==> config.mk <==
export PLATFORM = ihp-sg13g2
export DESIGN_NAME = nibble_serial_adder
export DESIGN_NICKNAME = d
export VERILOG_FILES = /design/src/rtl/nibble_serial_adder.sv
export SDC_FILE = /design/constraint.sdc
export NUM_CORES = 1
export LEC_CHECK = 0
export BUFFER_PORTS_ARGS = -buffer_cell sg13g2_buf_2
export CAP_MARGIN = 0
export CELL_PAD_IN_SITES_DETAIL_PLACEMENT = 0
export CELL_PAD_IN_SITES_GLOBAL_PLACEMENT = 1
export CORE_MARGIN = 22
export CORE_UTILIZATION = 48
export CTS_CLUSTER_DIAMETER = 30
export CTS_CLUSTER_SIZE = 8
export DETAILED_ROUTE_END_ITERATION = 12
export PLACE_DENSITY_LB_ADDON = 0.1
export SYNTH_ARGS = -nofsm -noshare
export SYNTH_HDL_FRONTEND = slang
export SYNTH_SLANG_ARGS = --single-unit
==> constraint.sdc <==
create_clock -name clk -period 2.85 [get_ports clk]
set_clock_uncertainty 0.2 [all_clocks]
set_input_delay 0.285 -clock clk [delete_from_list [all_inputs] [get_ports clk]]
set_output_delay 0.285 -clock clk [all_outputs]
set_load 0.01 [all_outputs]
==> src/rtl/nibble_serial_adder.sv <==
// Nibble-serial adder sequencer: streams a WIDTH-bit add through an external 4-bit
// ripple-carry adder one nibble per cycle (LSB first), then presents sum and carry-out.
module nibble_serial_adder #(
   parameter int WIDTH = 16
) (
   input  logic             clk,
   input  logic             rst_n,
   input  logic             in_valid,
   output logic             in_ready,
   input  logic [WIDTH-1:0] a,
   input  logic [WIDTH-1:0] b,
   input  logic             cin,
   output logic [3:0]       rca_a,
   output logic [3:0]       rca_b,
   output logic             rca_cin,
   input  logic [3:0]       rca_s,
   input  logic             rca_cout,
   output logic             out_valid,
   input  logic             out_ready,
   output logic [WIDTH-1:0] sum,
   output logic             cout
);

   localparam int NIBBLES = WIDTH / 4;
   localparam int IDX_W   = (NIBBLES > 1) ? $clog2(NIBBLES) : 1;
   localparam logic [IDX_W-1:0] LAST_IDX = IDX_W'(NIBBLES - 1);

   generate
      if ((WIDTH % 4) != 0 || WIDTH < 4) begin : g_width_check
         $error("nibble_serial_adder: WIDTH must be a multiple of 4 and >= 4");
      end
   endgenerate

   typedef enum logic [1:0] {
      IDLE = 2'd0,
      RUN  = 2'd1,
      DONE = 2'd2
   } state_t;

   state_t                  state;
   state_t                  state_nxt;
   logic [IDX_W-1:0]        idx;
   logic [NIBBLES-1:0][3:0] a_reg;
   logic [NIBBLES-1:0][3:0] b_reg;
   logic [NIBBLES-1:0][3:0] sum_reg;
   logic                    carry_reg;
   logic                    accept;
   logic                    last;

   assign accept = in_valid & in_ready;
   assign last   = (idx == LAST_IDX);
   assign sum    = sum_reg;

   // NOTE: sequential state uses non-blocking (<=) so every register samples
   // pre-edge values; blocking (=) here would create order-dependent races.
   always_ff @(posedge clk or negedge rst_n) begin
      if (!rst_n) begin
         state <= IDLE;
      end else begin
         state <= state_nxt;
      end
   end

   // NOTE: every output of this block gets a default before the case, so no
   // path leaves a signal unassigned and no latch is inferred.
   always_comb begin
      state_nxt = state;
      in_ready  = 1'b0;
      rca_a     = 4'h0;
      rca_b     = 4'h0;
      rca_cin   = 1'b0;
      case (state)
         IDLE: begin
            in_ready = 1'b1;
            if (in_valid) state_nxt = RUN;
         end
         RUN: begin
            // Pure register decode: the RCA never sees the request inputs directly.
            rca_a   = a_reg[idx];
            rca_b   = b_reg[idx];
            rca_cin = carry_reg;
            if (last) state_nxt = DONE;
         end
         DONE: begin
            if (out_ready) state_nxt = IDLE;
         end
         default: state_nxt = IDLE;
      endcase
   end

   always_ff @(posedge clk or negedge rst_n) begin
      if (!rst_n) begin
         idx       <= '0;
         a_reg     <= '0;
         b_reg     <= '0;
         carry_reg <= 1'b0;
         sum_reg   <= '0;
         cout      <= 1'b0;
         out_valid <= 1'b0;
      end else begin
         case (state)
            IDLE: begin
               if (accept) begin
                  a_reg     <= a;
                  b_reg     <= b;
                  carry_reg <= cin;
                  idx       <= '0;
               end
            end
            RUN: begin
               sum_reg[idx] <= rca_s;
               carry_reg    <= rca_cout;
               if (last) begin
                  cout      <= rca_cout;
                  out_valid <= 1'b1;
                  idx       <= '0;
               end else begin
                  idx <= idx + 1'b1;
               end
            end
            DONE: begin
               if (out_ready) out_valid <= 1'b0;
            end
            default: ;
         endcase
      end
   end

endmodule

* Yosys cells after proc, flatten, opt, wreduce, memory -nomap -nowiden
Index checks and enable logic that the tools add are counted.
Operators by class: add/sub/neg operators 1, $lt $le $gt $ge 2, eq/ne operators 7, mux-type cells 23, bitwise operators 1, reduce and logical (&&, ||, !) cells 9
Operators by type and width (number):
- 4-bit 2-to-1 mux | 5
- 4-bit binary-select mux with 2-bit select | 2
- 16-bit bitwise mux | 1
- 2-bit 2-to-1 mux | 5
- 4-bit demux with 2-bit select | 1
- 2-bit != test (second input constant) | 4
- 2-bit case mux with 3 select lines | 1
- 2-bit AND reduction | 3
- 3-bit AND reduction | 2
- 1-bit 2-to-1 mux | 5
- 2-bit == test (second input constant) | 2
- 1-bit case mux with 2 select lines | 2
- 2-bit case mux with 2 select lines | 1
- 2-bit nonzero test | 2
- 2-bit by 3-bit less-than comparator with 1-bit output (second input constant) | 1
- 2-bit by 1-bit adder with 2-bit output (second input constant) | 1
- 2-bit by 1-bit == test with 1-bit output (second input constant) | 1
- 2-bit by 1-bit >= comparator with 1-bit output (second input constant) | 1
- 2-bit zero test | 1
- 1-bit bitwise AND | 1
- 1-bit logical AND | 1
Storage, ports and cells: bits in registers 55, bits of input ports 42, output and inout port bits 28, word-level logic and storage cells 60

* Logic depth before layout (Yosys ltp)
Gate-level depths: netlist of run 1.
depth after elaboration 5, mapped depth 4, gate-level depth less buffers 3

* Least setup slack after synthesis of run 1
No wires, ideal clock.
path kind register to output, from register idx[0], to output rca_a[0], arrival time 0.672 ns, data required time 2.365 ns, path slack 1.693 ns, stages on the path, launching flop included 5, path buffers 2, path through dfrbpq_1 buf_4 buf_8 mux4_1 and2_1
Between the ends: word-level cells in the longest chain between the ends 3
Ends and longest elaborated chain:
- from (decl) | line 42 | logic [IDX_W-1:0] idx;
- from (signal assigned) | line 118 | idx <= idx + 1'b1;
- 4-bit binary-select mux with 2-bit select | line 79 | rca_a = a_reg[idx];
- 4-bit 2-to-1 mux (not written as such) | line 79
- 4-bit 2-to-1 mux | line 72 | case (state)
- to (decl) | line 13 | output logic [3:0] rca_a,
Every way passes these cells. The select of a mux whose other input is x is not followed.

* Worst setup path in the final report of run 1
Same ends and word-level chain as after synthesis.

==> impl_metrics.csv, run 1 <==
group,metric,value,unit
worst_hold_path,hold_path_class,"in2async",
worst_setup_path,path_cells,"buf_1 > mux4_1 > and2_1 > buf_2",
place,dp.cells,234,
clock_network,cts.htree.levels,3,
sta,worst_slew_pin_slew,0.2643,ns
worst_setup_path,setup.worst_path.start,"idx[0]$_DFFE_PN0P_",
sta,holdWs,0.04034,ns
pwr,power,2.962,mW
yosys,syn_inst,158,
layout,finalNetCount,287,
layout,antenna_cells,0,
global_routing,grt_use_total,5.717,%
global_routing,grt_pass1_vias,1678,
layout,instances_no_fill,244,
global_routing,grt_overflow,0,
clock_network,cts-root-buf,"buf_4",
worst_setup_path,cpPeakStageDelay,0.29,ns
place,dp_hpwl,6.454,mm
worst_setup_path,r2r_start,"idx[0]$_DFFE_PN0P_",
worst_setup_path,path_delay_family,"buffers and inverters",
yosys,ys_ff_latch,55,
clock_network,post_cts.repair.setup_buffers,0,
clock_network,clock_sinks,55,
worst_setup_path,cp_slowest_cell,"mux4_1",
detailed_routing,wl_per_cell,32.39,microns
worst_setup_path,reg2reg_depth,4,
yosys,syn_area,4389,sq um
detailed_routing,via_count,1461,
detailed_routing,ant_nets,0,
sta,slew_violations,0,
status,status,"finished, final reports clean",
yosys,synth_top_area_share,61.39,%
clock_network,clkLatencyLatePin,0.23,ns
layout,fin_util,56.64,%
sta,fin_ws,1.124,ns
floorplanning,rows,25,
clock_network,cts_resized,0,
yosys,yosysTopAreaCell,"dfrbpq_1",
floorplanning,initial_core_util,48.62,%
floorplanning,dieArea,19500,sq um
sta,min_period_over_period,60.55,%
worst_setup_path,crit_type,"reg2out",
detailed_routing,drt_wl_total,7.902,mm
sta,finalHoldViolCount,0,
detailed_routing,vias_per_cell,5.988,
floorplanning,coreArea,9027,sq um
floorplanning,tap_cells,0,
layout,area_growth,16.49,%
clock_network,cts_buffer_depth,2,
sta,period_minus_slack,1.726,ns
worst_setup_path,critPathLaunchType,"flip-flop",
sta,drv_fanout,0,
layout,regArea,2694,sq um
pwr,peakVddDrop,4.829,mV
worst_setup_path,cp.arrival,1.24,ns
sta,fin_tns_setup,0,ns
worst_setup_path,cp_data_required_time,2.37,ns
sta,setup_viol,0,
layout,n_fill_cell,485,
clock_network,clkTransAtPathRegs,0.05,ns
yosys,ys_types,22,
layout,fin_area,5113,sq um
global_routing,grt_pass1_wl,11.88,mm
clock_network,cts_tree,"done",
sta,max-slew-margin-rel,89.46,%
place,dpl_cell_area,4977,sq um
clock_network,postCtsHoldBufs,0,
floorplanning,ios,70,
place,io_buffers,69,
detailed_routing,drc,0,
flow_run,max_cap_viol_count,0,
place,dp_slack,1.315,ns
worst_setup_path,endpoint_kind,"output pin",
global_routing,antenna_found_initial,0,
place,place.gp.congestion,0.5545,
global_routing,grt_max_degree,9,
yosys,synthTopCellsByCount,"55 x dfrbpq_1, 49 x mux2_1, 10 x and2_1",
yosys,ys.flop_type,"dfrbpq_1",
pwr,p_leak,275.8,nW
floorplanning,die_y,139.6,microns
sta,max_freq,579.5,MHz
layout,multi_input_area,1530,sq um
yosys,syn-num-nets,200,
pwr,p_per_area,579.2,nW/um^2
worst_setup_path,crit_fanout,6,
yosys,synth_area_leaders,"dfrbpq_1 61%, mux2_1 20%, mux4_1 6.9%, buf_8 2.7%, and2_1 2.1%",
sta,rsz0062_at_grt,"no",
detailed_routing,first_pass_iters,4,
worst_setup_path,cp_num_buf_inv,2,
yosys,syn_avg_cell_area,27.78,sq um
layout,drive_gt1_share,34.02,%
yosys,ys_warn_count,1,
yosys,yosysMostFrequentCell,"dfrbpq_1",
yosys,synth_seq_area_share,61.39,%
floorplanning,die_w,139.6,microns
worst_setup_path,rrSetupSlack,1.30,ns
detailed_routing,first_iter_violations,53,
clock_network,cts_buffers,9,
worst_setup_path,reg2reg_to,"cout$_DFFE_PN0P_",
## cells by family after synthesis
| family | count (synthesis) | synth area share [%] |
|---|---|---|
| muxes | 57 | 27.20 |
| DFF | 55 | 61.39 |
| and+or+nand+nor | 29 | 6.325 |
| buffers and inverters | 11 | 3.762 |
| AOI/OAI and AO/OA | 6 | 1.323 |
## power breakdown
group | switching, mW | total [mW] | internal, mW
clock network | 0.151 | 0.269 | 0.117
logic | 0.363 | 0.962 | 0.599
registers | 0.158 | 1.73 | 1.57
## worst max-delay path by stage
stage          cells after the start                   to  slack (ns)
2_1_floorplan                      4             rca_a[0]        1.69
6_report                           4             rca_a[0]        1.12
4_1_cts                            4             rca_b[3]        1.10
5_1_grt                            4             rca_b[3]        1.05
3_5_place_dp                       4     cout$_DFFE_PN0P_        1.32
3_3_place_gp                       4  sum[14]$_DFFE_PN0P_        1.34
## layout make-up
type | count | area share, %
Timing Repair Buffer | 85 | 14.51
Multi-Input combinational cell | 92 | 29.91
Clock buffer | 9 | 2.555
Clock inverter | 1 | 0.1065
Sequential cell | 55 | 52.70
Inverter | 2 | 0.2129
## metal layers
metal,global-route usage [%],vias to the layer above,wire (microns)
Metal5,0,-,0
Metal4,0,0,53
Metal2,14.16,656,4287
Metal1,-,795,-
Metal3,9.285,10,3562
## cells in the final DEF (no fill, tap or decap)
| cell | Yosys | routed |
|---|---|---|
| nand3_1 | 4 | 4 |
| mux4_1 | 8 | 8 |
| and2_1 | 10 | 10 |
| nand3b_1 | 1 | 1 |
| a21o_1 | 1 | 1 |
| nand2_2 | 2 | 2 |
| buf_2 | 0 | 69 |
| o21ai_1 | 3 | 3 |
| nor2_2 | 2 | 2 |
| dfrbpq_1 | 55 | 55 |
| and3_1 | 2 | 2 |
| nor2b_1 | 1 | 1 |
| nand2_1 | 1 | 1 |
| nor2_1 | 3 | 3 |
| inv_1 | 2 | 3 |
| a21oi_1 | 2 | 2 |
| nor2b_2 | 1 | 1 |
| or2_1 | 1 | 1 |
| nor3_1 | 1 | 1 |
| buf_4 | 1 | 9 |
| mux2_1 | 49 | 49 |
| buf_1 | 3 | 16 |
## worst reg2reg max path: cells and delay by family, from the launching register on
kind | cells | stage delay (ns)
buf+inv | 2 | 0.49
mux | 1 | 0.21
flops | 1 | 0.28
simple gates | 1 | 0.26
Note: power is estimated with default switching activity, not from simulation.
==> run 2, diff against run 1 <==
- ABC_AREA: not set -> 1
- CORE_UTILIZATION: 48 -> 41
- clock period: 2.85 -> 1.74 ns (I/O delays scaled with it)
==> run 2 against run 1 <==
  * First-iteration DRC count is 40% higher
  * Critical path type unchanged
  * Area after synthesis is 8.9% higher
  * Count of clock-buffer cells in the layout stayed put
  * Power is 59% higher
  * Final area is 22% higher
  * Register-to-register slack worse by 0.91 ns
  * Synthesized cell count is 99% higher
  * Routed wire length is 21% higher
  * Final cell count is 85% higher
  * Sequential power is 59% higher
  * Utilization is 1.8 points lower
==> impl_metrics.csv, run 2 <==
group,metric,value,unit
layout,final_common_cell,"nand2_1",
pwr,p_leak,357.0,nW
layout,n_fill_cell,655,
worst_setup_path,cp_slowest_cell,"dfrbpq_1",
sta,period_minus_slack,1.562,ns
layout,drive_gt1_share,19.69,%
yosys,synth_seq_area_share,56.38,%
sta,drv_fanout,0,
sta,max-slew-margin-rel,89.80,%
detailed_routing,drt_wl_total,9.586,mm
detailed_routing,via_count,2292,
worst_setup_path,crit_fanout,8,
yosys,ys.flop_type,"dfrbpq_1",
detailed_routing,drc,0,
layout,fin_util,54.86,%
yosys,syn-num-nets,356,
yosys,synth_top_area_share,56.38,%
detailed_routing,ant_nets,0,
clock_network,cts_buffer_depth,2,
floorplanning,die_y,152.0,microns
sta,max_freq,640.3,MHz
worst_setup_path,crit_type,"reg2out",
yosys,syn_inst,314,
floorplanning,tap_cells,0,
clock_network,clkTransAtPathRegs,0.05,ns
worst_setup_path,critPathLaunchType,"flip-flop",
worst_hold_path,hold_depth,4,
place,dp_hpwl,7.400,mm
clock_network,cts-root-buf,"buf_4",
clock_network,clock_sinks,55,
yosys,syn_area,4779,sq um
clock_network,cts_tree,"done",
sta,slew_violations,0,
clock_network,cts.htree.levels,3,
pwr,peakVddDrop,10.29,mV
detailed_routing,first_pass_iters,4,
clock_network,post_cts.repair.setup_buffers,0,
flow_run,max_cap_viol_count,0,
yosys,yosysTopAreaCell,"dfrbpq_1",
pwr,p_per_area,755.2,nW/um^2
detailed_routing,routed-wl-metal3,4.230,mm
global_routing,grt_pass1_vias,2408,
worst_setup_path,endpoint_kind,"output pin",
status,status,"finished, final reports clean",
layout,area_growth,30.64,%
global_routing,grt_max_degree,9,
floorplanning,rows,28,
layout,final_cell_mix,"85 x nand2_1, 73 x buf_2, 55 x dfrbpq_1",
detailed_routing,dr_wl_metal4,128,microns
place,place.gp.congestion,0.5156,
detailed_routing,drt-metal2-wl,5.227,mm
yosys,synth_area_leaders,"dfrbpq_1 56%, nand2_1 13%, o21ai_1 8.5%, inv_1 4.9%, nand3_1 4.2%",
clock_network,clkLatencyLatePin,0.24,ns
detailed_routing,wl_per_cell,21.21,microns
sta,min_period_over_period,89.76,%
floorplanning,coreArea,11380,sq um
worst_setup_path,cp_data_required_time,1.37,ns
place,io_buffers,69,
global_routing,grt_pass1_wl,15.00,mm
sta,fin_tns_setup,0,ns
layout,antenna_cells,0,
sta,finalHoldViolCount,0,
detailed_routing,vias_per_cell,5.071,
sta,worst_slew_pin_slew,0.2558,ns
yosys,yosysMostFrequentCell,"nand2_1",
worst_setup_path,cpPeakStageDelay,0.21,ns
layout,finalNetCount,495,
place,dp.cells,402,
worst_hold_path,hold_path_class,"in2reg",
global_routing,grt_use_total,5.834,%
detailed_routing,first_iter_violations,74,
floorplanning,initial_core_util,42.00,%
clock_network,cts_resized,0,
pwr,power,4.715,mW
yosys,ys_warn_count,1,
worst_setup_path,path_cells,"buf_1 > buf_1 > nand3_1 > nand2_1 > nor2_1 > nor2b_1 > buf_2",
yosys,synthTopCellsByCount,"85 x nand2_1, 55 x dfrbpq_1, 45 x o21ai_1",
floorplanning,dieArea,23090,sq um
global_routing,antenna_found_initial,0,
floorplanning,ios,70,
worst_setup_path,crit_path_frequent_cell,"buf_1",
clock_network,cts_buffers,9,
floorplanning,die_w,152.0,microns
sta,setup_viol,0,
layout,instances_no_fill,452,
sta,rsz0062_at_grt,"no",
worst_setup_path,reg2reg_depth,6,
worst_setup_path,cp.arrival,1.19,ns
global_routing,grt_overflow,0,
yosys,ys_ff_latch,55,
yosys,syn_avg_cell_area,15.22,sq um
yosys,ys_types,18,
run 2: cell types whose count changed after synthesis, sizes merged, moves of 2 or more:
| cell | delta |
|---|---|
| nand2 | +84 |
| o21ai | +42 |
| nor2b | +6 |
| nand3 | +18 |
| and3 | -2 |
| mux2 | -49 |
| nor3 | +9 |
| and2 | -10 |
| buf | +6 |
| mux4 | -8 |
| nor2 | +20 |
| inv | +43 |
run 2: cells by family (layout without fill, tap and decap cells):
kind of cell	Yosys count	after routing	share of synthesized area, %
AND/OR/NAND/NOR	153	153	25.17
flip-flops	55	55	56.38
buffers and inverters	60	198	9.719
AO/OA/AOI/OAI	46	46	8.732
run 2: metrics by stage:
step / area, sq um / hold WS (ns) / worst slack, ns
after detailed placement: 5454 / 0.08111 / 0.4161
after global routing: 6243 / 0.01580 / 0.03343
final: 6243 / 0.01056 / 0.1781
after floorplan: 4779 / 0.06764 / 0.7070
after CTS: 6243 / 0.003179 / 0.1449
after global placement: 5454 / 0.07757 / 0.4069
run 2: path summary, 6_finish.rpt:
kind / start / endpoint / slack [ns]
max: idx[1]$_DFFE_PN0P_ / rca_b[1] / 0.18
min: in_valid / carry_reg$_DFFE_PN0P_ / 0.01
max reg2reg: idx[0]$_DFFE_PN0P_ / sum[14]$_DFFE_PN0P_ / 0.39
min reg2reg: a_reg[11]$_DFFE_PN0P_ / a_reg[11]$_DFFE_PN0P_ / 0.09
max in group asynchronous: rst_n / a_reg[1]$_DFFE_PN0P_ / 0.55
min in group asynchronous: rst_n / sum[1]$_DFFE_PN0P_ / 0.32
run 2: worst max-delay path: cells and delay by family (launching register included):
family,cells,cell delay [ns]
buf+inv,3,0.46
simple gates,4,0.28
flops,1,0.21
run 2: area by class of cell:
cell class,instances,area [sq um],share of cell area (%)
Inverter,45,259.5,4.156
Sequential cell,55,2694,43.16
Clock inverter,1,5.443,0.08718
Timing Repair Buffer,143,1533,24.56
Multi-Input combinational cell,199,1620,25.95
Clock buffer,9,130.6,2.092
run 2: repair_timing:
action,in CTS,in global routing
hold endpoints to repair,55,0
setup endpoints to repair,0,0
hold buffers,40,0
run 2: layer usage:
metal | vias up | share of wire, % | GRT usage, %
Metal1 | 1301 | - | -
Metal2 | 962 | 55 | 15.14
Metal3 | 29 | 44 | 8.943
Metal4 | 0 | 1.3 | 0
Metal5 | - | 0 | 0
run 2: power breakdown:
part / internal, mW / switching [mW]
clock: 0.192 / 0.263
combinational: 0.666 / 0.842
sequential: 2.53 / 0.218
==> run 3, diff against run 2 <==
==> constraint.sdc (replaced) <==
create_clock -name clk -period 1.74 [get_ports clk]
set_clock_uncertainty 0.2 [all_clocks]
set_input_delay 0.261 -clock clk [delete_from_list [all_inputs] [get_ports clk]]
set_output_delay 0.261 -clock clk [all_outputs]
set_load 0.01 [all_outputs]
==> run 3 against run 2 <==
  * Register-to-register slack worse by 0.02 ns
  * Non-clock buffer count shrank 11
  * Count of clock-buffer cells in the layout unchanged
  * Setup slack got worse by 0.033 ns
  * Sequential share of layout area is 1.2 points higher
  * Via count fell by 1.7%
  * Sequential power about the same
  * First-iteration DRC count increased by 18%
  * Final cell count down 2.4%
  * Utilization fell by 1.4 points
==> impl_metrics.csv, run 3 (synthesized netlist as in run 2, its figures left out) <==
group,metric,value,unit
pwr,p_leak,361.1,nW
detailed_routing,first_pass_iters,4,
flow_run,max_cap_viol_count,0,
sta,drv_fanout,0,
detailed_routing,first_iter_violations,87,
floorplanning,rows,28,
layout,final_cell_mix,"85 x nand2_1, 74 x buf_2, 54 x dfrbpq_1",
sta,min_period_over_period,91.68,%
global_routing,metal3_usage,9.182,%
clock_network,clkLatencyLatePin,0.23,ns
sta,worst_slew_pin_slew,0.2491,ns
global_routing,grt_use_total,5.650,%
floorplanning,tap_cells,0,
place,dpl_cell_area,5470,sq um
global_routing,grt_pass1_wl,14.70,mm
clock_network,cts_buffers,9,
worst_setup_path,crit_type,"reg2out",
global_routing,grt.busiest_layer,"Metal2",
detailed_routing,drc,0,
worst_setup_path,cp_slowest_cell,"dfrbpq_1",
layout,fin_area,6082,sq um
layout,finalNetCount,484,
floorplanning,die_w,152.0,microns
pwr,peakVddDrop,9.882,mV
clock_network,clkTransAtPathRegs,0.05,ns
sta,rsz0062_at_grt,"no",
global_routing,use_metal2,13.98,%
clock_network,cts_buffer_depth,2,
worst_hold_path,holdCritStartpoint,"rca_s[0]",
sta,fin_tns_setup,0,ns
sta,max_freq,626.8,MHz
sta,holdWs,0.01054,ns
floorplanning,ios,70,
layout,area_growth,27.26,%
layout,antenna_cells,0,
place,dp_hpwl,7.470,mm
clock_network,clock_sinks,55,
global_routing,grt_max_degree,9,
floorplanning,dieArea,23090,sq um
worst_setup_path,cp_num_buf_inv,2,
global_routing,antenna_found_initial,0,
status,status,"finished, final reports clean",
layout,n_fill_cell,682,
place,dp_slack,0.3788,ns
worst_setup_path,cp_data_required_time,1.28,ns
sta,slew_violations,0,
floorplanning,die_y,152.0,microns
detailed_routing,vias_per_cell,5.109,
place,place.gp.congestion,0.5189,
pwr,p_per_area,776.6,nW/um^2
worst_setup_path,rrSetupSlack,0.37,ns
layout,final_common_cell,"nand2_1",
clock_network,cts_tree,"done",
sta,max-slew-margin-rel,90.06,%
floorplanning,coreArea,11380,sq um
worst_setup_path,reg2reg_depth,6,
clock_network,cts-root-buf,"buf_4",
global_routing,grt_pass1_vias,2385,
worst_setup_path,r2r_start,"state[0]$_DFFE_PN0P_",
detailed_routing,via_count,2253,
place,io_buffers,69,
sta,setup_viol,0,
detailed_routing,wl_per_cell,21.57,microns
worst_setup_path,critPathLaunchType,"flip-flop",
detailed_routing,drt_wl_total,9.512,mm
layout,drive_gt1_share,21.09,%
worst_setup_path,crit_path_frequent_cell,"nor2_1",
worst_setup_path,endpoint_kind,"output pin",
worst_setup_path,cpPeakStageDelay,0.28,ns
worst_setup_path,crit_fanout,8,
worst_hold_path,whs_endpoint,"sum[4]$_DFFE_PN0P_",
sta,period_minus_slack,1.595,ns
clock_network,cts.htree.levels,3,
worst_setup_path,reg2reg_to,"sum[13]$_DFFE_PN0P_",
floorplanning,initial_core_util,42.00,%
worst_hold_path,hold_depth,3,
worst_setup_path,path_cells,"buf_1 > nor2_1 > nor3_1 > nor2_1 > nor2b_1 > buf_2",
worst_setup_path,path_delay_family,"buffers and inverters",
sta,finalHoldViolCount,0,
worst_hold_path,hold_path_class,"in2reg",
sta,fin_ws,0.1447,ns
global_routing,grt_util_metal4,0,%
worst_setup_path,cp.arrival,1.13,ns
detailed_routing,ant_nets,0,
global_routing,grt_overflow,0,
layout,fin_util,53.44,%
## run 3: changes by cell type in the layout (fill, tap and decap cells not counted)
| cell | change |
|---|---|
| dlygate4sd3_1 | -11 |
| buf_1 | -3 |
| buf_4 | +2 |
| buf_2 | +1 |
| dfrbpq_1 | -1 |
| dfrbpq_2 | +1 |
## run 3: routing by layer
| metal | up-vias | routed length (microns) |
|---|---|---|
| Metal3 | 9 | 4278 |
| Metal5 | - | 0 |
| Metal2 | 967 | 5204 |
| Metal1 | 1277 | - |
| Metal4 | 0 | 29 |
## run 3: area by class of cell
cell class	instances	area, sq um	area share [%]
inverter	45	259.5	4.266
timing repair buffer	132	1370	22.52
clock buffer	9	130.6	2.148
sequential	55	2696	44.33
clock inverter	1	5.443	0.08950
multi-input combinational	199	1620	26.64
## run 3: worst max path at each step
| stage | from | to | depth (start not counted) |
|---|---|---|---|
| after floorplan | state[0]$_DFFE_PN0P_ | rca_a[0] | 5 |
| after global placement | idx[0]$_DFFE_PN0P_ | rca_a[1] | 6 |
| after global routing | idx[0]$_DFFE_PN0P_ | rca_b[2] | 6 |
| final | idx[0]$_DFFE_PN0P_ | rca_b[1] | 6 |
| after detailed placement | state[0]$_DFFE_PN0P_ | sum[13]$_DFFE_PN0P_ | 6 |
| after CTS | idx[0]$_DFFE_PN0P_ | rca_b[2] | 6 |
## run 3: power breakdown
group / total [mW] / internal, mW / switching, mW
Combinational: 1.51 / 0.665 / 0.841
Clock: 0.458 / 0.193 / 0.265
Sequential: 2.76 / 2.54 / 0.224
## run 3: worst register-to-register path: cells and delay by family (launching register included)
family | cells | stage delay [ns]
flops | 1 | 0.24
simple gates | 2 | 0.27
compound gates | 1 | 0.11
buf+inv | 3 | 0.41
## run 3: repair_timing
item,4_1_cts,5_1_grt
hold buffers,28,1
endpoints found under the hold margin,28,1
endpoints found under the setup margin,0,1
setup buffers,0,0
gates resized for setup,0,1
## run 3: through the flow
| step | cells | power (mW) |
|---|---|---|
| after global routing | 441 | 5.034 |
| final | 441 | 4.723 |
| after floorplan | 314 | 3.715 |
| after global placement | 402 | 4.260 |
| after CTS | 440 | 4.783 |
| after detailed placement | 402 | 4.284 |
